Note: the PDK is modified. The flow below ran on ASAP7 with modified .lib files, in which the cells' delays, pin capacitances and power were randomly rescaled. The results are therefore not those of the original ASAP7. The other PDK files (.lef, .gds, wire RC) are unchanged.

**config.mk**
```make
export PLATFORM = asap7
export DESIGN_NAME = pivota_order_dispatcher
export DESIGN_NICKNAME = d
export VERILOG_FILES = /design/src/rtl/pivota_pkg.sv /design/src/rtl/pivota_risk_check.sv /design/src/rtl/pivota_order_dispatcher.sv
export SDC_FILE = /design/constraint.sdc
export NUM_CORES = 1
export LEC_CHECK = 0
export BC_NLDM_LIB_FILES = /design/modified/asap7sc7p5t_AO_RVT_FF_nldm_211120.lib /design/modified/asap7sc7p5t_INVBUF_RVT_FF_nldm_220122.lib /design/modified/asap7sc7p5t_OA_RVT_FF_nldm_211120.lib /design/modified/asap7sc7p5t_SIMPLE_RVT_FF_nldm_211120.lib /design/modified/asap7sc7p5t_SEQ_RVT_FF_nldm_220123.lib
export BUFFER_PORTS_ARGS = -buffer_cell BUFx4_ASAP7_75t_R
export CAP_MARGIN = 20
export CORE_UTILIZATION = 50
export CORNER = BC
export DETAILED_ROUTE_END_ITERATION = 6
export PLACE_DENSITY = 0.72
export SYNTH_ARGS = -nofsm -noshare
export SYNTH_HDL_FRONTEND = slang
export SYNTH_SLANG_ARGS = --single-unit
```
**constraint.sdc**
```tcl
# times in ps, capacitances in fF
create_clock -name clk -period 720 [get_ports clk]
set_input_delay 36 -clock clk [delete_from_list [all_inputs] [get_ports clk]]
set_output_delay 36 -clock clk [all_outputs]
set_load 5 [all_outputs]
```
**src/rtl/pivota_pkg.sv**
```systemverilog
// Shared types and defaults for the Pivota order-dispatch blocks.
package pivota_pkg;

    localparam int PV_SIDE_W  = 4;
    localparam int PV_QTY_W   = 4;
    localparam int PV_MAX_POS = 20;

    localparam int SIDE_BUY  = 1;
    localparam int SIDE_SELL = 2;

    typedef enum logic [2:0] {
        ST_IDLE,
        ST_FETCH,
        ST_WAIT,
        ST_CHECK,
        ST_SEND,
        ST_DONE
    } state_t;

    typedef enum logic [1:0] {
        RSN_OK,
        RSN_BAD_SIDE,
        RSN_LIMIT
    } reason_t;

endpackage

```
**src/rtl/pivota_risk_check.sv**
```systemverilog
// Combinational net-position limit check for a single order entry.
module pivota_risk_check
    import pivota_pkg::*;
#(
    parameter int SIDE_W  = PV_SIDE_W,
    parameter int QTY_W   = PV_QTY_W,
    parameter int POS_W   = 16,
    parameter int MAX_POS = PV_MAX_POS
) (
    input  logic signed [POS_W-1:0]  position,
    input  logic        [SIDE_W-1:0] side,
    input  logic        [QTY_W-1:0]  qty,
    output logic signed [POS_W-1:0]  next_pos,
    output logic                     accept,
    output logic        [1:0]        reason
);

    localparam logic signed [POS_W:0] LIM = (POS_W+1)'(MAX_POS);

    logic signed [POS_W:0] w_pos_ext;
    logic signed [POS_W:0] w_qty_ext;
    logic signed [POS_W:0] w_next;
    logic                  w_accept;
    reason_t               w_reason;

    // One extra bit of headroom so the limit test cannot be fooled by overflow.
    assign w_pos_ext = {position[POS_W-1], position};
    assign w_qty_ext = {{(POS_W+1-QTY_W){1'b0}}, qty};

    always_comb begin
        w_next   = w_pos_ext;
        w_accept = 1'b0;
        w_reason = RSN_BAD_SIDE;
        if (side == SIDE_W'(SIDE_BUY)) begin
            w_next = w_pos_ext + w_qty_ext;
        end else if (side == SIDE_W'(SIDE_SELL)) begin
            w_next = w_pos_ext - w_qty_ext;
        end
        if (side == SIDE_W'(SIDE_BUY) || side == SIDE_W'(SIDE_SELL)) begin
            if (w_next > LIM || w_next < -LIM) begin
                w_reason = RSN_LIMIT;
            end else begin
                w_reason = RSN_OK;
                w_accept = 1'b1;
            end
        end
    end

    assign next_pos = w_next[POS_W-1:0];
    assign accept   = w_accept;
    assign reason   = w_reason;

endmodule

```
**src/rtl/pivota_order_dispatcher.sv**
```systemverilog
// Walks the strategy order buffer, risk-checks each entry and offers
// accepted orders to the exchange port over valid/ready.
module pivota_order_dispatcher
    import pivota_pkg::*;
#(
    parameter int  DEPTH   = 256,
    parameter int  SIDE_W  = PV_SIDE_W,
    parameter int  QTY_W   = PV_QTY_W,
    parameter int  POS_W   = 16,
    parameter int  MAX_POS = PV_MAX_POS,
    localparam int AW      = $clog2(DEPTH)
) (
    input  logic                     clk,
    input  logic                     rst,
    input  logic                     start,
    input  logic        [AW:0]       order_count,
    output logic        [AW-1:0]     rd_addr,
    output logic                     rd_en,
    input  logic        [SIDE_W-1:0] rd_side,
    input  logic        [QTY_W-1:0]  rd_qty,
    output logic                     ord_valid,
    output logic        [SIDE_W-1:0] ord_side,
    output logic        [QTY_W-1:0]  ord_qty,
    input  logic                     ord_ready,
    output logic                     busy,
    output logic                     done,
    output logic        [AW:0]       sent_cnt,
    output logic        [AW:0]       rej_cnt,
    output logic signed [POS_W-1:0]  position
);

    state_t                  r_state;
    logic        [AW:0]      r_cnt;
    logic        [AW-1:0]    r_idx;
    logic        [SIDE_W-1:0] r_cur_side;
    logic        [QTY_W-1:0] r_cur_qty;
    logic        [AW-1:0]    r_rd_addr;
    logic                    r_rd_en;
    logic                    r_ord_valid;
    logic        [SIDE_W-1:0] r_ord_side;
    logic        [QTY_W-1:0] r_ord_qty;
    logic                    r_busy;
    logic                    r_done;
    logic        [AW:0]      r_sent;
    logic        [AW:0]      r_rej;
    logic signed [POS_W-1:0] r_position;

    logic signed [POS_W-1:0] w_next_pos;
    logic                    w_accept;
    logic        [1:0]       w_reason;
    logic                    w_take;
    logic        [AW:0]      w_cnt_clamp;
    logic                    w_last;
    logic        [AW-1:0]    w_idx_inc;

    pivota_risk_check #(
        .SIDE_W  (SIDE_W),
        .QTY_W   (QTY_W),
        .POS_W   (POS_W),
        .MAX_POS (MAX_POS)
    ) u_risk (
        .position (r_position),
        .side     (r_cur_side),
        .qty      (r_cur_qty),
        .next_pos (w_next_pos),
        .accept   (w_accept),
        .reason   (w_reason)
    );

    assign w_take      = w_accept && (w_reason == RSN_OK);
    assign w_cnt_clamp = (order_count > (AW+1)'(DEPTH)) ? (AW+1)'(DEPTH) : order_count;
    assign w_last      = ({1'b0, r_idx} == r_cnt - (AW+1)'(1));
    assign w_idx_inc   = r_idx + AW'(1);

    always_ff @(posedge clk) begin
        if (rst) begin
            r_state     <= ST_IDLE;
            r_cnt       <= '0;
            r_idx       <= '0;
            r_cur_side  <= '0;
            r_cur_qty   <= '0;
            r_rd_addr   <= '0;
            r_rd_en     <= 1'b0;
            r_ord_valid <= 1'b0;
            r_ord_side  <= '0;
            r_ord_qty   <= '0;
            r_busy      <= 1'b0;
            r_done      <= 1'b0;
            r_sent      <= '0;
            r_rej       <= '0;
            r_position  <= '0;
        end else begin
            r_rd_en <= 1'b0;
            r_done  <= 1'b0;
            case (r_state)
                ST_IDLE: begin
                    if (start) begin
                        r_cnt  <= w_cnt_clamp;
                        r_idx  <= '0;
                        r_sent <= '0;
                        r_rej  <= '0;
                        r_busy <= 1'b1;
                        if (w_cnt_clamp == '0) begin
                            r_state <= ST_DONE;
                        end else begin
                            r_state   <= ST_FETCH;
                            r_rd_en   <= 1'b1;
                            r_rd_addr <= '0;
                        end
                    end
                end
                ST_FETCH: begin
                    r_state <= ST_WAIT;
                end
                ST_WAIT: begin
                    r_cur_side <= rd_side;
                    r_cur_qty  <= rd_qty;
                    r_state    <= ST_CHECK;
                end
                ST_CHECK: begin
                    if (w_take) begin
                        r_ord_valid <= 1'b1;
                        r_ord_side  <= r_cur_side;
                        r_ord_qty   <= r_cur_qty;
                        r_state     <= ST_SEND;
                    end else begin
                        r_rej <= r_rej + (AW+1)'(1);
                        if (w_last) begin
                            r_state <= ST_DONE;
                        end else begin
                            r_idx     <= w_idx_inc;
                            r_rd_addr <= w_idx_inc;
                            r_rd_en   <= 1'b1;
                            r_state   <= ST_FETCH;
                        end
                    end
                end
                ST_SEND: begin
                    // Position and the entry are frozen here, so the risk result is still valid.
                    if (ord_ready) begin
                        r_ord_valid <= 1'b0;
                        r_sent      <= r_sent + (AW+1)'(1);
                        r_position  <= w_next_pos;
                        if (w_last) begin
                            r_state <= ST_DONE;
                        end else begin
                            r_idx     <= w_idx_inc;
                            r_rd_addr <= w_idx_inc;
                            r_rd_en   <= 1'b1;
                            r_state   <= ST_FETCH;
                        end
                    end
                end
                ST_DONE: begin
                    r_done  <= 1'b1;
                    r_busy  <= 1'b0;
                    r_state <= ST_IDLE;
                end
                default: begin
                    r_state <= ST_IDLE;
                end
            endcase
        end
    end

    assign rd_addr   = r_rd_addr;
    assign rd_en     = r_rd_en;
    assign ord_valid = r_ord_valid;
    assign ord_side  = r_ord_side;
    assign ord_qty   = r_ord_qty;
    assign busy      = r_busy;
    assign done      = r_done;
    assign sent_cnt  = r_sent;
    assign rej_cnt   = r_rej;
    assign position  = r_position;

endmodule

```
**asap7_excerpts/config.mk**
```make
# From asap7/config.mk (excerpt)
# A value set with ?= is a default, which the design's own settings replace.
export DONT_USE_CELLS          = *x1p*_ASAP7* *xp*_ASAP7*
export DONT_USE_CELLS          += SDF* ICG*
export MIN_ROUTING_LAYER       ?= M2
export MIN_CLK_ROUTING_LAYER   ?= M4
export MAX_ROUTING_LAYER       ?= M7
```
**asap7_excerpts/tech.lef**
```lef
# From asap7/lef/asap7_tech_1x_201209.lef (excerpt)
LAYER M2
  TYPE ROUTING ;
  DIRECTION HORIZONTAL ;
  WIDTH 0.018 ;
  PITCH 0.045 0.036 ;
END M2
LAYER M3
  TYPE ROUTING ;
  DIRECTION VERTICAL ;
  PITCH 0.036 ;
  WIDTH 0.018 ;
END M3
LAYER M4
  TYPE ROUTING ;
  DIRECTION HORIZONTAL ;
  PITCH 0.048 ;
  WIDTH 0.024 ;
END M4
LAYER M5
  TYPE ROUTING ;
  DIRECTION VERTICAL ;
  PITCH 0.048 ;
  WIDTH 0.024 ;
END M5
LAYER M6
  TYPE ROUTING ;
  DIRECTION HORIZONTAL ;
  PITCH 0.064 ;
  WIDTH 0.032 ;
END M6
LAYER M7
  TYPE ROUTING ;
  DIRECTION VERTICAL ;
  PITCH 0.064 ;
  WIDTH 0.032 ;
  TYPE ROUTING ;
  DIRECTION VERTICAL ;
END M7
# From asap7/lef/asap7sc7p5t_28_R_1x_220121a.lef (excerpt)
SITE asap7sc7p5t
  CLASS CORE ;
  SIZE 0.054 BY 0.270 ;
END asap7sc7p5t
```
**asap7_excerpts/setRC.tcl**
```tcl
# From asap7/setRC.tcl (excerpt)
# Resistance in kohm and capacitance in fF, per um of wire. Final timing uses extracted values instead.
set_layer_rc -layer M2 -resistance 4.62311E-02 -capacitance 1.84542E-01
set_layer_rc -layer M3 -resistance 3.63251E-02 -capacitance 1.53955E-01
set_layer_rc -layer M4 -resistance 2.03083E-02 -capacitance 1.89434E-01
set_layer_rc -layer M5 -resistance 1.93005E-02 -capacitance 1.71593E-01
set_layer_rc -layer M6 -resistance 1.18619E-02 -capacitance 1.76146E-01
set_layer_rc -layer M7 -resistance 1.25311E-02 -capacitance 1.47030E-01
set_wire_rc -signal -resistance 3.23151E-02 -capacitance 1.73323E-01
set_wire_rc -clock -resistance 5.13971E-02 -capacitance 1.44549E-01
```
**asap7_excerpts/modified/cells.lib**
```liberty
/* modified .lib: these are not the original PDK's values */
/* An excerpt, not the whole library; the values are the modified ones that the flow read. Cells:
   for some kinds of gate, the type with the most instances after synthesis of run 1. It also covers
   part of the worst setup path after layout of run 1. Delay tables are given for some arcs of that
   path, cut to the rows and columns near its slews and loads. Of an arc's conditions, only those
   that set its delay on the path are kept. Further tables are examples, with their first few index
   points only. Units and nominal conditions, the same in each file, are given once. Other cells,
   attributes and tables are omitted. */
/* /design/modified/asap7sc7p5t_AO_RVT_FF_nldm_211120.lib (modified) */
library (asap7sc7p5t_AO_RVT_FF_nldm_211120) {
  delay_model : table_lookup;
  capacitive_load_unit (1,ff);
  leakage_power_unit : "1pW";
  time_unit : "1ps";
  voltage_unit : "1V";
  input_threshold_pct_fall : 50;
  input_threshold_pct_rise : 50;
  nom_voltage : 0.77;
  output_threshold_pct_fall : 50;
  output_threshold_pct_rise : 50;
  slew_lower_threshold_pct_fall : 10;
  slew_lower_threshold_pct_rise : 10;
  slew_upper_threshold_pct_fall : 90;
  slew_upper_threshold_pct_rise : 90;
  lu_table_template (delay_template_7x7_x1) {
    variable_1 : input_net_transition;
    variable_2 : total_output_net_capacitance;
  }
  power_lut_template (power_template_7x7_x1) {
    variable_1 : input_transition_time;
    variable_2 : total_output_net_capacitance;
  }
  cell (AO21x1_ASAP7_75t_R) {
    area : 0.08748;
    leakage_power () {
      value : 98.4181;
    }
    pin (Y) {
      direction : output;
      function : "(A1 * A2) + (B)";
      internal_power () {
        related_pin : "B";
        when : "(!A1 * !A2)";
        rise_power (power_template_7x7_x1) {
          index_1 ("5, 10");
          index_2 ("0.72, 1.44");
          values ( \
            "0.0847028, 0.0886876", \
            "0.0806358, 0.0839147" \
          );
        }
      }
    }
    pin (A1) {
      direction : input;
      capacitance : 0.613808;
    }
    pin (A2) {
      direction : input;
      capacitance : 0.627831;
    }
    pin (B) {
      direction : input;
      capacitance : 0.628118;
    }
  }
  cell (AO33x2_ASAP7_75t_R) {
    area : 0.1458;
    pin (Y) {
      direction : output;
      function : "(A1 * A2 * A3) + (B1 * B2 * B3)";
      timing () {
        related_pin : "A3";
        timing_sense : positive_unate;
        timing_type : combinational;
        when : "(A1 * A2 * B1 * B2 * !B3)";
        cell_fall (delay_template_7x7_x1) {
          index_1 ("20, 40");
          index_2 ("1.44, 2.88");
          values ( \
            "36.1933, 39.4165", \
            "41.124, 44.3545" \
          );
        }
      }
    }
    pin (A1) {
      direction : input;
      capacitance : 0.540393;
    }
    pin (A2) {
      direction : input;
      capacitance : 0.476655;
    }
    pin (A3) {
      direction : input;
      capacitance : 0.509738;
    }
    pin (B1) {
      direction : input;
      capacitance : 0.573567;
    }
    pin (B2) {
      direction : input;
      capacitance : 0.515881;
    }
    pin (B3) {
      direction : input;
      capacitance : 0.537049;
    }
  }
}
/* /design/modified/asap7sc7p5t_INVBUF_RVT_FF_nldm_220122.lib (modified) */
library (asap7sc7p5t_INVBUF_RVT_FF_nldm_211120) {
  lu_table_template (delay_template_7x7_x1) {
    variable_1 : input_net_transition;
    variable_2 : total_output_net_capacitance;
  }
  cell (BUFx2_ASAP7_75t_R) {
    area : 0.0729;
    leakage_power () {
      value : 58.2757;
    }
    pin (Y) {
      direction : output;
      function : "A";
      timing () {
        related_pin : "A";
        timing_sense : positive_unate;
        timing_type : combinational;
        cell_rise (delay_template_7x7_x1) {
          index_1 ("5, 10");
          index_2 ("1.44, 2.88, 5.76");
          values ( \
            "8.21312, 9.69331, 12.318", \
            "9.2, 10.6764, 13.3027" \
          );
        }
      }
    }
    pin (A) {
      direction : input;
      capacitance : 0.605894;
    }
  }
  cell (INVx1_ASAP7_75t_R) {
    area : 0.04374;
    leakage_power () {
      value : 37.5086;
    }
    pin (Y) {
      direction : output;
      function : "!A";
      timing () {
        related_pin : "A";
        timing_sense : negative_unate;
        timing_type : combinational;
        cell_fall (delay_template_7x7_x1) {
          index_1 ("20, 40");
          index_2 ("2.88, 5.76, 11.52");
          values ( \
            "12.4922, 18.4868, 29.9588", \
            "16.264, 23.7074, 35.589" \
          );
        }
      }
    }
    pin (A) {
      direction : input;
      capacitance : 0.615344;
    }
  }
}
/* /design/modified/asap7sc7p5t_OA_RVT_FF_nldm_211120.lib (modified) */
library (asap7sc7p5t_OA_RVT_FF_nldm_211120) {
  lu_table_template (delay_template_7x7_x1) {
    variable_1 : input_net_transition;
    variable_2 : total_output_net_capacitance;
  }
  cell (OA211x2_ASAP7_75t_R) {
    area : 0.11664;
    leakage_power () {
      value : 130.745;
    }
    pin (Y) {
      direction : output;
      function : "(A1 * B * C) + (A2 * B * C)";
      timing () {
        related_pin : "A1";
        timing_sense : positive_unate;
        timing_type : combinational;
        cell_rise (delay_template_7x7_x1) {
          index_1 ("5, 10, 20");
          index_2 ("1.44, 2.88, 5.76");
          values ( \
            "10.841, 12.4564, 15.1243", \
            "11.6361, 13.1978, 15.8785", \
            "13.1668, 14.7664, 17.4371" \
          );
        }
      }
    }
    pin (A1) {
      direction : input;
      capacitance : 0.622341;
    }
    pin (A2) {
      direction : input;
      capacitance : 0.655982;
    }
    pin (B) {
      direction : input;
      capacitance : 0.50257;
    }
    pin (C) {
      direction : input;
      capacitance : 0.51435;
    }
  }
}
/* /design/modified/asap7sc7p5t_SIMPLE_RVT_FF_nldm_211120.lib (modified) */
library (asap7sc7p5t_SIMPLE_RVT_FF_nldm_250407) {
  lu_table_template (delay_template_7x7) {
    variable_1 : input_net_transition;
    variable_2 : total_output_net_capacitance;
  }
  power_lut_template (power_template_7x7) {
    variable_1 : input_transition_time;
    variable_2 : total_output_net_capacitance;
  }
  cell (AND3x1_ASAP7_75t_R) {
    area : 0.08748;
    cell_leakage_power : 64.4823;
    leakage_power () {
      value : 64.4823;
    }
    pin (Y) {
      direction : output;
      function : "(A * B * C)";
      timing () {
        related_pin : "A";
        timing_sense : positive_unate;
        timing_type : combinational;
        cell_rise (delay_template_7x7) {
          index_1 ("5, 10");
          index_2 ("0.72, 1.44, 2.88");
          values ( \
            "15.5534, 18.0812, 22.3976", \
            "16.7933, 19.3071, 23.6168" \
          );
        }
      }
    }
    pin (A) {
      direction : input;
      capacitance : 0.718654;
    }
    pin (B) {
      direction : input;
      capacitance : 0.673692;
    }
    pin (C) {
      direction : input;
      capacitance : 0.709959;
    }
  }
  cell (MAJx2_ASAP7_75t_R) {
    area : 0.13122;
    cell_leakage_power : 91.3443;
    leakage_power () {
      value : 91.3443;
    }
    pin (Y) {
      direction : output;
      function : "(A * B) + (A * C) + (B * C)";
      timing () {
        related_pin : "C";
        timing_sense : positive_unate;
        timing_type : combinational;
        when : "(A * !B)";
        cell_rise (delay_template_7x7) {
          index_1 ("5, 10, 20, 40");
          index_2 ("1.44, 2.88, 5.76");
          values ( \
            "14.7522, 16.978, 20.776", \
            "15.6937, 17.9183, 21.7196", \
            "17.3477, 19.5754, 23.3748", \
            "19.8614, 22.1333, 25.986" \
          );
        }
      }
    }
    pin (A) {
      direction : input;
      capacitance : 0.501668;
    }
    pin (B) {
      direction : input;
      capacitance : 0.950532;
    }
    pin (C) {
      direction : input;
      capacitance : 0.818566;
    }
  }
  cell (NAND2x1_ASAP7_75t_R) {
    area : 0.08748;
    cell_leakage_power : 68.6414;
    leakage_power () {
      value : 68.6414;
    }
    pin (Y) {
      direction : output;
      function : "(!A) + (!B)";
      internal_power () {
        related_pin : "B";
        rise_power (power_template_7x7) {
          index_1 ("5, 10");
          index_2 ("0.72, 1.44");
          values ( \
            "0.160575, 0.17556", \
            "0.146454, 0.159455" \
          );
        }
      }
    }
    pin (A) {
      direction : input;
      capacitance : 0.927923;
    }
    pin (B) {
      direction : input;
      capacitance : 0.929273;
    }
  }
  cell (NAND2x2_ASAP7_75t_R) {
    area : 0.1458;
    pin (Y) {
      direction : output;
      function : "(!A) + (!B)";
      timing () {
        related_pin : "A";
        timing_sense : negative_unate;
        timing_type : combinational;
        cell_rise (delay_template_7x7) {
          index_1 ("160, 320");
          index_2 ("2.88, 5.76, 11.52");
          values ( \
            "39.3555, 49.1782, 64.899", \
            "57.0257, 69.4507, 90.3053" \
          );
        }
      }
    }
    pin (A) {
      direction : input;
      capacitance : 1.80522;
    }
    pin (B) {
      direction : input;
      capacitance : 1.91071;
    }
  }
  cell (NOR2x1_ASAP7_75t_R) {
    area : 0.08748;
    cell_leakage_power : 64.6808;
    leakage_power () {
      value : 64.6808;
    }
    pin (Y) {
      direction : output;
      function : "(!A * !B)";
      timing () {
        related_pin : "B";
        timing_sense : negative_unate;
        timing_type : combinational;
        cell_fall (delay_template_7x7) {
          index_1 ("10, 20");
          index_2 ("2.88, 5.76, 11.52");
          values ( \
            "11.6987, 18.0233, 30.4874", \
            "14.5176, 20.9355, 33.4444" \
          );
        }
      }
    }
    pin (A) {
      direction : input;
      capacitance : 1.08944;
    }
    pin (B) {
      direction : input;
      capacitance : 1.10419;
    }
  }
  cell (OR3x1_ASAP7_75t_R) {
    area : 0.08748;
    cell_leakage_power : 100.473;
    leakage_power () {
      value : 100.473;
    }
    pin (Y) {
      direction : output;
      function : "(A) + (B) + (C)";
    }
    pin (A) {
      direction : input;
      capacitance : 0.62101;
    }
    pin (B) {
      direction : input;
      capacitance : 0.582528;
    }
    pin (C) {
      direction : input;
      capacitance : 0.613955;
    }
  }
  cell (OR5x1_ASAP7_75t_R) {
    area : 0.11664;
    pin (Y) {
      direction : output;
      function : "(A) + (B) + (C) + (D) + (E)";
      timing () {
        related_pin : "D";
        timing_sense : positive_unate;
        timing_type : combinational;
        cell_fall (delay_template_7x7) {
          index_1 ("5, 10");
          index_2 ("0.72, 1.44, 2.88");
          values ( \
            "26.9834, 29.7455, 34.2321", \
            "27.7955, 30.5591, 35.0342" \
          );
        }
      }
    }
    pin (A) {
      direction : input;
      capacitance : 0.538973;
    }
    pin (B) {
      direction : input;
      capacitance : 0.496354;
    }
    pin (C) {
      direction : input;
      capacitance : 0.49445;
    }
    pin (D) {
      direction : input;
      capacitance : 0.494836;
    }
    pin (E) {
      direction : input;
      capacitance : 0.533567;
    }
  }
  cell (XNOR2x2_ASAP7_75t_R) {
    area : 0.16038;
    cell_leakage_power : 166.714;
    leakage_power () {
      value : 166.714;
    }
    pin (Y) {
      direction : output;
      function : "(A * B) + (!A * !B)";
      timing () {
        related_pin : "B";
        timing_sense : positive_unate;
        timing_type : combinational;
        when : "A";
        cell_fall (delay_template_7x7) {
          index_1 ("10, 20, 40");
          index_2 ("1.44, 2.88");
          values ( \
            "12.1679, 13.7638", \
            "13.4927, 15.0799", \
            "15.7083, 17.3522" \
          );
        }
      }
    }
    pin (A) {
      direction : input;
      capacitance : 0.984838;
    }
    pin (B) {
      direction : input;
      capacitance : 0.923049;
    }
  }
}
/* /design/modified/asap7sc7p5t_SEQ_RVT_FF_nldm_220123.lib (modified) */
library (asap7sc7p5t_SEQ_RVT_FF_nldm_220123) {
  lu_table_template (delay_template_7x7) {
    variable_1 : input_net_transition;
    variable_2 : total_output_net_capacitance;
  }
  power_lut_template (passive_power_template_7x1) {
    variable_1 : input_transition_time;
  }
  cell (DFFHQNx1_ASAP7_75t_R) {
    area : 0.2916;
    leakage_power () {
      value : 212.484;
    }
    pin (QN) {
      direction : output;
      function : "IQN";
      timing () {
        related_pin : "CLK";
        timing_sense : non_unate;
        timing_type : rising_edge;
        cell_rise (delay_template_7x7) {
          index_1 ("5, 10, 20");
          index_2 ("1.44, 2.88, 5.76");
          values ( \
            "27.4438, 31.4743, 38.2206", \
            "28.5783, 32.6134, 39.3749", \
            "30.5065, 34.5363, 41.2837" \
          );
        }
      }
    }
    pin (CLK) {
      direction : input;
      capacitance : 0.490689;
      internal_power () {
        when : "(!D * !QN)";
        fall_power (passive_power_template_7x1) {
          index_1 ("5, 10");
          values ( \
            "0.547454, 0.543034" \
          );
        }
      }
    }
    pin (D) {
      direction : input;
      capacitance : 0.584069;
    }
    ff (IQN,IQNN) {
      clocked_on : "CLK";
      next_state : "!D";
    }
  }
}
```
Results with the modified .lib:
Yosys cells after proc, flatten, opt, wreduce, memory -nomap -nowiden:

Cells that the tools add are included.

* bits in read-only memories: 0
* logic and storage cells: 99
* memories kept: 0
* bits in writable memories: 0
* bits in latches: 0
* output and inout port bits: 54
* input port bits: 21
* register bits after elaboration: 82

* div/mod/pow operators: 0
* muxes and demuxes: 41
* equality and inequality tests: 13
* $add $sub $neg: 6
* multipliers: 0
* shift operators: 0
* reductions and logical operators: 21
* magnitude comparators: 3
* bitwise logic cells: 0

Operator list (count)
* 2-to-1 mux 8 bit: 9
* one-hot mux 8 bit (3 select lines): 2
* 2-to-1 mux 9 bit: 4
* one-hot mux 9 bit (2 select lines): 2
* 2-to-1 mux 17 bit: 2
* adder 9 x 1 -> 9 bit, second input constant: 2
* adder 16 x 5 -> 17 bit: 1
* greater-than comparator 17 x 6 -> 1 bit, second input constant: 1
* less-than comparator 17 x 6 -> 1 bit, second input constant: 1
* subtractor 16 x 5 -> 17 bit: 1
* 2-to-1 mux 3 bit: 5
* one-hot mux 3 bit (5 select lines): 1
* 2-to-1 mux 1 bit: 11
* != test 2 bit, second input constant: 5
* AND reduction 2 bit: 5
* equality test 8 x 9 -> 1 bit: 1
* greater-than comparator 9 bit, second input constant: 1
* zero test 9 bit: 1
* AND reduction 3 bit: 3
* subtractor 9 x 1 -> 9 bit, second input constant: 1
* adder 8 x 1 -> 8 bit, second input constant: 1
* nonzero test 2 bit: 4
* equality test 3 x 2 -> 1 bit, second input constant: 2
* equality test 3 bit, second input constant: 2
* other kinds (13): 16

Logic depth before layout (Yosys ltp):

Gate-level depths: netlist of run 1.

* depth after elaboration: 11
* mapped depth: 15
* mapped depth without buffers: 13

Hierarchy:

A second synthesis of run 1 with hierarchy kept.

* cell total of the unflattened synthesis: 599
* area, all modules: 72.244 um^2

Modules (own cells, without submodules)
* pivota_order_dispatcher: sequential area each 23.911 um^2, times used 1, area an instance 56.381 um^2, cells each 448
* pivota_risk_check: sequential area each 0.000 um^2, times used 1, area an instance 15.863 um^2, cells each 151

Worst setup path after synthesis of run 1:

No wires, ideal clock.

* path kind: register to register
* start: register r_position[1] (netlist: position[1])
* end: register r_rej[4] (netlist: rej_cnt[4])
* slack: 399.4 ps
* stages on the path, launching flop included: 15
* period minus slack after synthesis: 320.6 ps
* library setup time: 10.6 ps
* path buffers: 1
* arrival time: 310.0 ps
* data required time: 709.4 ps
* cells stage by stage: DFFHQNx1 -> INVx1 -> FAx1 -> MAJx2 -> MAJx2 -> NOR2x1 -> AO33x2 -> XNOR2x2 -> OR5x1 -> AO211x2 -> OR3x2 -> AO21x1 -> BUFx3 -> OR3x1 -> NAND3x2

* word-level cells in the longest chain between the ends: 11
* elaborated cells between the ends (all ways): 15
* those cells by class: add/sub (2); order compare (2); eq/ne (1); mux (6); reduce/logical (4)

Ends and longest elaborated chain
* start, declared: RTL line pivota_order_dispatcher.sv:46 `logic signed [POS_W-1:0] r_position;`
* start signal, assigned: RTL line pivota_order_dispatcher.sv:143 `r_position <= w_next_pos;`
* subtractor 16 x 5 -> 17 bit: RTL line pivota_risk_check.sv:37 `w_next = w_pos_ext - w_qty_ext;`
* 2-to-1 mux 17 bit: RTL line pivota_risk_check.sv:36 `end else if (side == SIDE_W'(SIDE_SELL)) begin`
* 2-to-1 mux 17 bit (*): RTL line pivota_risk_check.sv:34 `if (side == SIDE_W'(SIDE_BUY)) begin`
* greater-than comparator 17 x 6 -> 1 bit or less-than comparator 17 x 6 -> 1 bit (tied branches): RTL line pivota_risk_check.sv:40 `if (w_next > LIM || w_next < -LIM) begin`
* logical OR 1 bit (*): RTL line pivota_risk_check.sv:40
* 2-to-1 mux 2 bit: RTL line pivota_risk_check.sv:40
* 2-to-1 mux 2 bit: RTL line pivota_risk_check.sv:39 `if (side == SIDE_W'(SIDE_BUY) || side == SIDE_W'(SIDE_SELL)) begin`
* zero test 2 bit: RTL line pivota_order_dispatcher.sv:70 `assign w_take = w_accept && (w_reason == RSN_OK);`
* logical AND 1 bit (*): RTL line pivota_order_dispatcher.sv:70
* != test 2 bit (no source line) (*)
* AND reduction 3 bit (no source line) (*)
* end signal, assigned: RTL line pivota_order_dispatcher.sv:127 `r_rej <= r_rej + (AW+1)'(1);`
* end, declared: RTL line pivota_order_dispatcher.sv:45 `logic [AW:0] r_rej;`

Mark *: on every way between the ends. The rest lies on a longest branch, timed or not.
A chain may end at the register's enable or synchronous reset.

Worst setup path in the final report of run 1:

* start: register r_position[1] (netlist: position[1])
* end: register r_rd_addr[7] (netlist: rd_addr[7])

* word-level cells in the longest chain between the ends: 11
* elaborated cells between the ends (all ways): 15
* those cells by class: add/sub (2); order compare (2); eq/ne (1); mux (6); reduce/logical (4)

Ends and longest elaborated chain
* subtractor 16 x 5 -> 17 bit: RTL line pivota_risk_check.sv:37
* 2-to-1 mux 17 bit: RTL line pivota_risk_check.sv:36
* 2-to-1 mux 17 bit (*): RTL line pivota_risk_check.sv:34
* greater-than comparator 17 x 6 -> 1 bit or less-than comparator 17 x 6 -> 1 bit (tied branches): RTL line pivota_risk_check.sv:40
* logical OR 1 bit (*): RTL line pivota_risk_check.sv:40
* 2-to-1 mux 2 bit: RTL line pivota_risk_check.sv:40
* 2-to-1 mux 2 bit: RTL line pivota_risk_check.sv:39
* zero test 2 bit: RTL line pivota_order_dispatcher.sv:70
* logical AND 1 bit (*): RTL line pivota_order_dispatcher.sv:70
* != test 2 bit (no source line) (*)
* AND reduction 5 bit (no source line) (*)
* end signal, assigned: RTL line pivota_order_dispatcher.sv:132 `r_rd_addr <= w_idx_inc;`
* end signal, assigned: RTL line pivota_order_dispatcher.sv:148 `r_rd_addr <= w_idx_inc;`
* end, declared: RTL line pivota_order_dispatcher.sv:37 `logic [AW-1:0] r_rd_addr;`

Marks and branches as above.

Use of the excerpt's cells after synthesis of run 1:

Cells by type
* INVx1: count 90, area of all instances 3.937 um^2
* DFFHQNx1: count 82, area of all instances 23.911 um^2
* NAND2x1: count 49, area of all instances 4.287 um^2
* AO21x1: count 46, area of all instances 4.024 um^2
* OR3x1: count 35, area of all instances 3.062 um^2
* BUFx2: count 33, area of all instances 2.406 um^2
* OA211x2: count 32, area of all instances 3.732 um^2
* NOR2x1: count 32, area of all instances 2.799 um^2
* AND3x1: count 29, area of all instances 2.537 um^2
* XNOR2x2: count 25, area of all instances 4.010 um^2
* OR5x1: count 10, area of all instances 1.166 um^2
* MAJx2: count 5, area of all instances 0.656 um^2
* AO33x2: count 2, area of all instances 0.292 um^2
* NAND2x2: count 2, area of all instances 0.292 um^2
* types not in the excerpt (28): count 152, area of all instances 17.933 um^2
* total: count 624, area of all instances 75.043 um^2

Cell delays on the worst setup path of the routed design of run 1:

Loads are pin plus wire capacitance. Wire resistance can move a delay away from a plain table lookup.

* path kind: register to register
* launch clock arrival: 30.5 ps

Arcs
* DFFHQNx1: pins CLK to QN, edge in and out rise to rise, input wire delay 0.0 ps, input transition 13.1 ps, fanout 5, load 3.62 fF, cell delay 34.8 ps, output arrival 65.3 ps
* INVx1: pins A to Y, edge in and out rise to fall, input wire delay 0.4 ps, input transition 22.9 ps, fanout 5, load 6.00 fF, cell delay 19.6 ps, output arrival 85.2 ps
* FAx1: pins A to CON, edge in and out fall to rise, input wire delay 0.3 ps, input transition 29.8 ps, fanout 3, load 2.30 fF, cell delay 24.4 ps, output arrival 109.9 ps
* MAJx2: pins C to Y, edge in and out rise to rise, input wire delay 0.2 ps, input transition 36.7 ps, fanout 1, load 1.03 fF, cell delay 18.8 ps, output arrival 128.9 ps
* MAJx2: pins C to Y, edge in and out rise to rise, input wire delay 0.1 ps, input transition 7.6 ps, fanout 4, load 4.12 fF, cell delay 18.9 ps, output arrival 147.8 ps
* NOR2x1: pins B to Y, edge in and out rise to fall, input wire delay 0.5 ps, input transition 15.7 ps, fanout 4, load 2.94 fF, cell delay 13.3 ps, output arrival 161.6 ps
* AO33x2: pins A3 to Y, edge in and out fall to fall, input wire delay 0.4 ps, input transition 23.0 ps, fanout 1, load 0.99 fF, cell delay 35.9 ps, output arrival 197.9 ps
* XNOR2x2: pins B to Y, edge in and out fall to fall, input wire delay 0.1 ps, input transition 10.5 ps, fanout 3, load 2.54 fF, cell delay 13.4 ps, output arrival 211.4 ps
* OR5x1: pins D to Y, edge in and out fall to fall, input wire delay 0.1 ps, input transition 7.2 ps, fanout 1, load 0.95 fF, cell delay 28.2 ps, output arrival 239.6 ps
* AO211x2: pins B to Y, edge in and out fall to fall, input wire delay 0.1 ps, input transition 10.8 ps, fanout 2, load 1.24 fF, cell delay 18.9 ps, output arrival 258.7 ps
* OR2x2: pins A to Y, edge in and out fall to fall, input wire delay 0.1 ps, input transition 7.6 ps, fanout 1, load 0.71 fF, cell delay 13.9 ps, output arrival 272.7 ps
* AO21x1: pins A1 to Y, edge in and out fall to fall, input wire delay 0.1 ps, input transition 5.3 ps, fanout 29, load 28.59 fF, cell delay 80.2 ps, output arrival 352.9 ps
* NAND2x2: pins A to Y, edge in and out fall to rise, input wire delay 6.5 ps, input transition 166.0 ps, fanout 8, load 6.39 fF, cell delay 51.5 ps, output arrival 410.9 ps
* AO21x1: pins A1 to Y, edge in and out rise to rise, input wire delay 0.9 ps, input transition 57.7 ps, fanout 1, load 0.73 fF, cell delay 19.0 ps, output arrival 430.7 ps

* arrival time: 430.7 ps
* data required time: 744.4 ps
* slack: 313.7 ps

Results with the modified .lib:
==> impl_metrics.csv, run 1 <==
group,metric,value,unit
detailed_routing,drc,0,
sta,final-hold-violation-count,0,
placement,port_buffers,74,
power,swShare,0.388,
sta,period_needed,406,ps
cells_and_area,multiInputGateArea,44.4,µm²
clock_tree,numCtsBuffers,9,
clock_tree,holdBufCountCts,0,
floorplanning,start_util,0.506,
sta,max_freq,2.46,GHz
logic_synthesis,synth.top_cell.area_share,0.319,
power,p_leak,65.4,nW
flow_run,cap_violations,0,
logic_synthesis,async_flop_share,0,
sta,drv_slew,0,
placement,placed_cells,753,
cells_and_area,antenna-diode-count,0,
critical_path,regToRegEndpoint,"rd_addr[7]$_SDFFE_PP0P_",
global_routing,grt_max_degree,61,
clock_tree,ctsHtreeMaxLevel,3,
logic_synthesis,ys_ff_latch,82,
critical_path,r2r_slack,314,ps
critical_path,arrival,431,ps
cells_and_area,seqCellArea,23.9,µm²
logic_synthesis,yosysSeqAreaShare,0.319,
sta,finClkSkew,2.13,ps
min_path,hold_path_depth,2,
critical_path,start_kind,"flip-flop",
logic_synthesis,synth_top_area_cell,"DFFHQNx1",
detailed_routing,wl_m4,149,µm
cells_and_area,nNetsFinal,697,
detailed_routing,wl_per_cell,2.01,µm
logic_synthesis,avgSynthCellArea,0.120,µm²
global_routing,grt_pass1_wl,2.51,mm
critical_path,r2r_cells,13,
detailed_routing,viasPerCell,7.46,
min_path,hold_end,"r_cur_qty[2]$_SDFFE_PP0P_",
logic_synthesis,syn-instance-count,624,
detailed_routing,drtPass1Iterations,4,
detailed_routing,vias,5733,
logic_synthesis,ys_types,42,
sta,setup_violations,0,
cells_and_area,stdcell_count,769,
clock_tree,cts_root_buf,"BUFx4",
clock_tree,clkSinkCount,82,
global_routing,track_usage,0.0926,
logic_synthesis,yosys_warnings,1,
cells_and_area,area_growth_syn_to_layout,12.9,%
clock_tree,cts_max_path_buffers,2,
placement,gp_congestion,0.559,
critical_path,path_class,"reg2reg",
floorplanning,die_area,203,µm²
detailed_routing,drt_iter0_markers,167,
logic_synthesis,netlist_area,75.0,µm²
critical_path,crit_fanout,29,
floorplanning,placementRows,45,
logic_synthesis,synth_top_flop_cell,"DFFHQNx1",
power,peakVddDrop,1.21,mV
global_routing,overflow,0,
logic_synthesis,synth_area_leaders,"DFFHQNx1 32%, NAND2x1 5.7%, AO21x1 5.4%",
critical_path,cp-end-kind,"flip-flop",
power,internal-power,201,µW
clock_tree,cts_tree,"done",
critical_path,worstPathRequired,744,ps
cells_and_area,drive_above_1_share,0.327,
sta,worst_pin_slew,198,ps
sta,rsz0062_at_grt,"false",
detailed_routing,ant_nets,0,
clock_tree,postCtsResizedCells,0,
critical_path,reg2reg_from,"position[1]$_SDFFE_PP0P_",
floorplanning,dieHeight,14.3,µm
cells_and_area,fillers,789,
clock_tree,clkTransAtPathRegs,13,ps
floorplanning,num_io_pins,75,
detailed_routing,wl_m3,760,µm
sta,slew_headroom,0.382,
floorplanning,core_area,148,µm²
sta,period_share,0.564,
power,p_seq_frac,0.442,
power,clockPowerShare,0.287,
min_path,hp-start,"rd_qty[2]",
placement,hpwlAfterDp,1.15,mm
global_routing,first_global_vias,5366,
power,combPwrFrac,0.271,
power,power.density,3880,nW/µm²
run_status,outcome,"finished, final reports clean",
min_path,holdCritPathClass,"in2reg",
clock_tree,cts_setup_buffers,0,
power,netSwitchingPower,127,µW
detailed_routing,wl,1.55,mm
floorplanning,die_x,14.3,µm
logic_synthesis,synth_fp_nets,647,
power,total_power,329,µW
detailed_routing,wl_m2,579,µm
sta,tns,0,ps
clock_tree,clk_latency,31,ps
[Yosys cell counts, types with 3 or more instances]
cell type  count
AND2x2        20
AND3x1        29
AND4x1        18
AND5x1         3
AO21x1        46
AO221x1        3
AO22x1         3
AO32x1        16
AOI21x1        6
AOI22x1        4
BUFx2         33
DFFHQNx1      82
INVx1         90
MAJx2          5
NAND2x1       49
NAND3x1        3
NAND3x2        3
NOR2x1        32
OA211x2       32
OA21x2        11
OA22x2         4
OAI21x1        7
OR2x2         13
OR3x1         35
OR4x1         15
OR5x1         10
XNOR2x2       25
XOR2x2         6
[flip-flops by register name (all words and copies together), names as in the netlist, 8 cells and up]
signal    count
r_cnt         9
sent_cnt      9
rej_cnt       9
position     16
rd_addr       8
r_idx         8
[per-layer routing]
layer | up-vias | global-route usage | share of wire
M3 | 384 | 0.187 | 0.49
M6 | 0 | 0 | 0
M7 | - | 0 | 0
M4 | 66 | 0.0272 | 0.096
M2 | 3019 | 0.201 | 0.37
M5 | 0 | 0.0343 | 0.038
M1 | 2264 | - | -
[how the worst max path moves through the flow]
stage,end,from,cells after the start
2_1_floorplan,rej_cnt[4]$_SDFFE_PP0P_,position[1]$_SDFFE_PP0P_,14
3_3_place_gp,rd_addr[6]$_SDFFE_PP0P_,position[1]$_SDFFE_PP0P_,13
3_5_place_dp,rd_addr[4]$_SDFFE_PP0P_,position[1]$_SDFFE_PP0P_,13
4_1_cts,rd_addr[4]$_SDFFE_PP0P_,position[1]$_SDFFE_PP0P_,13
5_1_grt,rd_addr[4]$_SDFFE_PP0P_,position[1]$_SDFFE_PP0P_,13
6_report,rd_addr[7]$_SDFFE_PP0P_,position[1]$_SDFFE_PP0P_,13
[logic make-up after synthesis]
| kind of cell | count (synthesis) | share of synthesized area |
|---|---|---|
| fa+ha+maj | 7 | 0.0142 |
| compound gates | 142 | 0.213 |
| buf+inv | 128 | 0.0903 |
| flops | 82 | 0.319 |
| xor+xnor | 31 | 0.0663 |
| simple gates | 234 | 0.297 |
[final cells by class]
| cell class | instances | area share |
|---|---|---|
| multi-input cells | 414 | 0.524 |
| flip-flops and latches | 82 | 0.282 |
| repair buffers | 75 | 0.0902 |
| inverters | 92 | 0.0478 |
| well taps | 90 | 0.0310 |
| clock buffers | 10 | 0.0136 |
| clock inverters | 6 | 0.0115 |
[layout by cell type, fill, tap and decap left out, drive strengths merged, types with 2 or more instances in the layout]
cell type  instances
INV               96
BUF               85
DFFHQN            82
NAND2             51
AO21              46
OR3               36
NOR2              32
OA211             32
AND3              29
XNOR2             25
AND2              20
AND4              19
AO32              16
OR4               15
OR2               13
OA21              11
OR5               10
OAI21              7
XOR2               6
AOI21              6
NAND3              6
MAJ                5
AOI22              4
OA22               4
AO22               4
AO221              3
AND5               3
AOI221             2
OAI22              2
AO33               2
FA                 2
CKINVDC            2
[critical path: stages (launching register included)]
cell and delay [ps]:
DFFHQNx1 35, INVx1 20, FAx1 24, MAJx2 19
MAJx2 19, NOR2x1 13, AO33x2 36, XNOR2x2 13
OR5x1 28, AO211x2 19, OR2x2 14, AO21x1 80
NAND2x2 51, AO21x1 19
[metrics by stage]
| stage | hold slack [ps] | setup slack (ps) | cell area, µm² | utilization |
|---|---|---|---|---|
| 3_5_place_dp | 26.4 | 315 | 82.6 | 0.557 |
| 3_3_place_gp | 26.0 | 320 | 82.6 | 0.557 |
| 6_report | 17.9 | 314 | 84.7 | 0.571 |
| 5_1_grt | 14.5 | 297 | 84.7 | 0.571 |
| 4_1_cts | 16.5 | 316 | 84.7 | 0.571 |
| 2_1_floorplan | 25.2 | 399 | 75.0 | - |
[power by group through the flow]
stage               registers (mW)  clock network [mW]  logic, mW
floorplan                    0.146                   0     0.0808
global placement             0.149                   0     0.0877
detailed placement           0.149                   0     0.0885
CTS                          0.145              0.0962     0.0890
global route                 0.146               0.101     0.0936
finish                       0.145              0.0943     0.0893
Power figures use the tool's default switching activity.
==> run 2: changes to the inputs <==
==> constraint.sdc (replaced) <==
# times in ps, capacitances in fF
create_clock -name clk -period 415 [get_ports clk]
set_input_delay 20.75 -clock clk [delete_from_list [all_inputs] [get_ports clk]]
set_output_delay 20.75 -clock clk [all_outputs]
set_load 5 [all_outputs]
Results with the modified .lib:
==> impl_metrics.csv, run 2 (synthesized netlist as in run 1, its figures left out) <==
group,metric,value,unit
cells_and_area,mostFrequentLayoutCells,"90 x INVx1, 83 x BUFx4, 82 x DFFHQNx1",
floorplanning,placementRows,45,
detailed_routing,viasPerCell,7.51,
flow_run,cap_violations,0,
power,internal-power,347,µW
sta,fin_hold_ws,2.32,ps
critical_path,cp_cell_sequence,"INVx1, FAx1, MAJx2, MAJx2, NOR2x1, AO33x2, XNOR2x2, OR5x1, AO211x2, OR2x2, AO21x1, NAND2x2, AO21x1",
cells_and_area,drive_above_1_share,0.331,
critical_path,crit_family,"compound AO/OA/AOI/OAI gates",
power,clockPowerShare,0.288,
placement,port_buffers,74,
critical_path,crit_buf_inv,1,
clock_tree,numCtsBuffers,9,
power,p_seq_frac,0.440,
critical_path,cp-end-kind,"flip-flop",
sta,setup_violations,0,
detailed_routing,vias,5805,
cells_and_area,area_growth_syn_to_layout,13.0,%
floorplanning,core_area,148,µm²
detailed_routing,wl_per_cell,1.99,µm
floorplanning,num_io_pins,75,
global_routing,first_global_vias,5221,
sta,worst_slack,60.2,ps
cells_and_area,stdcell_count,773,
cells_and_area,largest_register_ffs,16,
detailed_routing,wl,1.54,mm
placement,hpwlAfterDp,1.15,mm
sta,worst_pin_slew,124,ps
sta,slew_headroom,0.611,
clock_tree,clk_latency,31,ps
detailed_routing,drc,0,
critical_path,crit_fanout,13,
run_status,outcome,"finished, final reports clean",
sta,drv_slew,0,
critical_path,path_class,"reg2reg",
sta,period_needed,355,ps
sta,max_freq,2.82,GHz
clock_tree,clkTransAtPathRegs,14,ps
cells_and_area,post-route-util,0.572,
detailed_routing,drt_iter0_markers,219,
critical_path,max_stage_delay,46,ps
clock_tree,cts_max_path_buffers,2,
cells_and_area,antenna-diode-count,0,
sta,finClkSkew,2.19,ps
min_path,holdCritPathClass,"in2reg",
floorplanning,start_util,0.506,
critical_path,worstPathRequired,440,ps
global_routing,grt_pass1_wl,2.46,mm
global_routing,overflow,0,
clock_tree,cts_setup_buffers,0,
power,swShare,0.392,
floorplanning,dieHeight,14.3,µm
sta,rsz0062_at_grt,"false",
power,p_leak,65.6,nW
clock_tree,cts_tree,"done",
floorplanning,die_area,203,µm²
clock_tree,ctsHtreeMaxLevel,3,
cells_and_area,final_common_cell,"INVx1",
placement,gp_congestion,0.554,
clock_tree,cts_root_buf,"BUFx4",
critical_path,start_kind,"flip-flop",
power,netSwitchingPower,224,µW
placement,placed_cells,754,
detailed_routing,drtPass1Iterations,4,
sta,final-hold-violation-count,0,
clock_tree,clkSinkCount,82,
cells_and_area,nNetsFinal,701,
clock_tree,postCtsResizedCells,0,
detailed_routing,ant_nets,0,
power,combPwrFrac,0.272,
power,power.density,6740,nW/µm²
sta,tns,0,ps
floorplanning,die_x,14.3,µm
global_routing,grt_max_degree,42,
sta,period_share,0.855,
global_routing,track_usage,0.0901,
critical_path,arrival,380,ps
power,peakVddDrop,2.25,mV
placement,place_ws,61.9,ps
critical_path,cp_slowest_cell,"AO21x1",
run 2: changes by cell type in the layout (fill, tap and decap cells not counted), moves of 2 or more:
cell / change
INVx6: +2
CKINVDCx5p33: -2
INVx4: -2
BUFx2: +3
run 2: worst paths after layout:
check	startpoint	end	slack (ps)	cells after the start
worst max-delay path	position[1]$_SDFFE_PP0P_	rd_addr[5]$_SDFFE_PP0P_	60	13
worst min register to register	rej_cnt[2]$_SDFFE_PP0P_	rej_cnt[2]$_SDFFE_PP0P_	26	1
worst min-delay path	rd_side[0]	r_cur_side[0]$_SDFFE_PP0P_	2	2
worst max register to register	position[1]$_SDFFE_PP0P_	rd_addr[5]$_SDFFE_PP0P_	60	13
run 2: layout make-up:
| class | count | area (µm²) |
|---|---|---|
| clock inverter | 6 | 0.816 |
| clock buffer | 10 | 1.09 |
| multi-input combinational | 414 | 44.4 |
| timing repair buffer | 79 | 7.95 |
| sequential | 82 | 23.9 |
| tap | 90 | 2.62 |
| fill | 777 | 63.5 |
| inverter | 92 | 4.05 |
run 2: repair_timing:
action / in CTS / in global routing
hold buffers: 0 / 3
setup endpoints to repair: 0 / 0
endpoints found under the hold margin: 0 / 3
run 2: routing by layer:
metal  routed length, µm  GRT usage  vias up
M2                   588      0.202     3142
M6                     0          0        0
M5                    39     0.0243        0
M4                   130     0.0281       43
M3                   777      0.183      348
M7                     0          0        -
M1                     -          -     2272
run 2: metrics by stage:
stage / area [µm²] / power, mW
floorplan: 75.0 / 0.393
global placement: 82.7 / 0.411
detailed placement: 82.7 / 0.413
CTS: 84.6 / 0.573
global route: 84.8 / 0.591
finish: 84.8 / 0.571
run 2: power by group through the flow:
| stage | Sequential [mW] | Combinational [mW] | Clock, mW |
|---|---|---|---|
| 2_1_floorplan | 0.253 | 0.140 | 0 |
| 3_3_place_gp | 0.259 | 0.153 | 0 |
| 3_5_place_dp | 0.259 | 0.154 | 0 |
| 4_1_cts | 0.252 | 0.154 | 0.167 |
| 5_1_grt | 0.252 | 0.162 | 0.177 |
| 6_report | 0.252 | 0.155 | 0.164 |
==> run 3: changes to the inputs <==
--- a/config.mk
+++ b/config.mk
@@ -5,6 +5,7 @@
 export SDC_FILE = /design/constraint.sdc
 export NUM_CORES = 1
 export LEC_CHECK = 0
+export ABC_AREA = 1
 export BC_NLDM_LIB_FILES = /design/modified/asap7sc7p5t_AO_RVT_FF_nldm_211120.lib /design/modified/asap7sc7p5t_INVBUF_RVT_FF_nldm_220122.lib /design/modified/asap7sc7p5t_OA_RVT_FF_nldm_211120.lib /design/modified/asap7sc7p5t_SIMPLE_RVT_FF_nldm_211120.lib /design/modified/asap7sc7p5t_SEQ_RVT_FF_nldm_220123.lib
 export BUFFER_PORTS_ARGS = -buffer_cell BUFx4_ASAP7_75t_R
 export CAP_MARGIN = 20
Results with the modified .lib:
==> impl_metrics.csv, run 3 <==
group,metric,value,unit
cells_and_area,nNetsFinal,789,
detailed_routing,vias,6069,
logic_synthesis,synth.top_cell.area_share,0.286,
critical_path,cp-end-kind,"flip-flop",
clock_tree,postCtsResizedCells,0,
floorplanning,dieHeight,14.9,µm
detailed_routing,drt_iter0_markers,110,
sta,slew_headroom,0.645,
sta,final-hold-violation-count,0,
power,netSwitchingPower,259,µW
clock_tree,cts_tree,"done",
critical_path,arrival,321,ps
placement,placed_area,91.6,µm²
critical_path,start_kind,"flip-flop",
cells_and_area,final_common_cell,"INVx1",
power,p_leak,73.5,nW
min_path,hp-start,"order_count[3]",
sta,worst_pin_slew,114,ps
clock_tree,cts_setup_buffers,0,
floorplanning,die_area,223,µm²
logic_synthesis,yosysSeqAreaShare,0.286,
clock_tree,numCtsBuffers,9,
sta,tns,0,ps
power,internal-power,370,µW
floorplanning,placementRows,47,
sta,period_needed,296,ps
critical_path,reg2reg_from,"r_cur_side[0]$_SDFFE_PP0P_",
global_routing,grt_pass1_wl,2.72,mm
global_routing,first_global_vias,5700,
placement,hpwlAfterDp,1.31,mm
critical_path,worstPathRequired,440,ps
flow_run,cap_violations,0,
detailed_routing,wl_per_cell,1.93,µm
cells_and_area,mostFrequentLayoutCells,"107 x INVx1, 91 x NOR2x1, 88 x OA21x2",
placement,port_buffers,74,
detailed_routing,drtPass1Iterations,3,
sta,setup_violations,0,
global_routing,overflow,0,
logic_synthesis,async_flop_share,0,
floorplanning,num_io_pins,75,
floorplanning,start_util,0.511,
sta,rsz0062_at_grt,"false",
power,p_seq_frac,0.414,
clock_tree,cts_max_path_buffers,2,
logic_synthesis,synthMostInstantiatedCell,"INVx1",
clock_tree,ctsHtreeMaxLevel,3,
detailed_routing,drc,0,
critical_path,crit_fanout,16,
detailed_routing,ant_nets,0,
logic_synthesis,synth_fp_nets,733,
logic_synthesis,synth_top_flop_cell,"DFFHQNx1",
detailed_routing,viasPerCell,7.02,
min_path,hold_path_depth,2,
power,power.density,6720,nW/µm²
sta,drv_slew,0,
placement,gp_congestion,0.590,
cells_and_area,drive_above_1_share,0.374,
logic_synthesis,synth_area_leaders,"DFFHQNx1 29%, OA21x2 11%, NOR2x1 9.5%",
critical_path,r2r_cells,15,
cells_and_area,antenna-diode-count,0,
sta,finClkSkew,2.63,ps
cells_and_area,largest_register_ffs,16,
min_path,hold_end,"r_cnt[3]$_SDFFE_PP0P_",
logic_synthesis,netlist_area,83.7,µm²
sta,period_share,0.712,
logic_synthesis,avgSynthCellArea,0.118,µm²
clock_tree,holdBufCountCts,0,
power,combPwrFrac,0.321,
clock_tree,clk_latency,31,ps
logic_synthesis,synth_top_area_cell,"DFFHQNx1",
critical_path,r2r_slack,119,ps
critical_path,regToRegEndpoint,"ord_qty[2]$_SDFFE_PP0P_",
cells_and_area,fin_area,93.6,µm²
power,peakVddDrop,1.87,mV
clock_tree,cts_root_buf,"BUFx4",
floorplanning,core_area,164,µm²
critical_path,path_class,"reg2reg",
logic_synthesis,ys_types,38,
logic_synthesis,yosys-top-cells-count,"107 x INVx1, 91 x NOR2x1, 88 x OA21x2",
logic_synthesis,ys_ff_latch,82,
clock_tree,clkTransAtPathRegs,13,ps
logic_synthesis,yosys_warnings,1,
min_path,holdCritPathClass,"in2reg",
detailed_routing,wl,1.67,mm
logic_synthesis,syn-instance-count,710,
global_routing,track_usage,0.0924,
clock_tree,clkSinkCount,82,
global_routing,grt_max_degree,39,
run_status,outcome,"finished, final reports clean",
power,clockPowerShare,0.265,
sta,max_freq,3.38,GHz
power,swShare,0.411,
floorplanning,die_x,14.9,µm
cells_and_area,area_growth_syn_to_layout,11.8,%
[run 3: changes by cell type in the layout (fill, tap and decap cells not counted), moves of 27 or more]
cell and delta:
OA21x2 +77, NOR2x1 +59, OAI21x1 +51, OR3x1 -34, AO21x1 -33, XOR2x2 +27
[run 3: logic make-up (layout without fill, tap and decap cells)]
group,Yosys count,after routing,share of synthesized area
simple gates,229,229,0.267
compound gates,206,206,0.272
buf+inv,153,214,0.0979
flops,82,82,0.286
xor+xnor,38,38,0.0730
fa+ha+maj,2,2,0.00488
[run 3: cell type report]
class	count	area, µm²
Clock buffer	10	1.15
Clock inverter	6	0.802
Fill cell	903	70.2
Inverter	121	5.58
Multi-Input combinational cell	475	51.6
Sequential cell	82	23.9
Tap cell	94	2.74
Timing Repair Buffer	77	7.81
[run 3: worst max-delay path by stage]
stage                                    start  depth (start not counted)  slack, ps                        to
global placement      position[1]$_SDFFE_PP0P_                         16        125  ord_side[0]$_SDFFE_PP0P_
global route        r_cur_side[0]$_SDFFE_PP0P_                         14        108   ord_qty[2]$_SDFFE_PP0P_
floorplan             position[1]$_SDFFE_PP0P_                         17        142  ord_side[1]$_SDFFE_PP0P_
finish              r_cur_side[0]$_SDFFE_PP0P_                         15        119   ord_qty[2]$_SDFFE_PP0P_
CTS                 r_cur_side[0]$_SDFFE_PP0P_                         15        123   ord_qty[2]$_SDFFE_PP0P_
detailed placement  r_cur_side[0]$_SDFFE_PP0P_                         15        121   ord_qty[2]$_SDFFE_PP0P_
[run 3: per-layer routing]
| layer | up-vias | wire length [µm] | GRT usage |
|---|---|---|---|
| M1 | 2424 | - | - |
| M2 | 3289 | 703 | 0.219 |
| M3 | 308 | 774 | 0.177 |
| M4 | 48 | 144 | 0.0269 |
| M5 | 0 | 46 | 0.0279 |
| M6 | 0 | 0 | 0 |
| M7 | - | 0 | 0 |
[run 3: stage by stage]
step / std cells / util / hold slack (ps) / total power [mW] / setup WS, ps
after floorplan: 710 / - / 27.1 / 0.443 / 142
after global placement: 849 / 0.560 / 29.2 / 0.467 / 125
after detailed placement: 849 / 0.560 / 29.5 / 0.469 / 121
after CTS: 865 / 0.571 / 6.65 / 0.632 / 123
after global routing: 865 / 0.571 / 5.23 / 0.650 / 108
final: 865 / 0.571 / 7.38 / 0.629 / 119
[run 3: power groups by stage]
stage | combinational, mW | sequential, mW | clock [mW]
detailed placement | 0.202 | 0.267 | 0
finish | 0.202 | 0.260 | 0.167
global route | 0.211 | 0.261 | 0.178
global placement | 0.200 | 0.267 | 0
CTS | 0.202 | 0.260 | 0.169
floorplan | 0.179 | 0.263 | 0
[run 3: critical path, stage by stage, from the launching register on]
cell and delay [ps]:
DFFHQNx1 38, NOR2x1 15, NAND2x2 36, INVx5 17, NAND2x2 20, NAND2x1 9
XOR2x2 15, INVx2 5, AND2x4 12, NOR2x1 7, NAND2x1 9, NOR2x1 10
OAI21x1 19, NOR2x2 29, AND2x2 27, NOR2x1 6
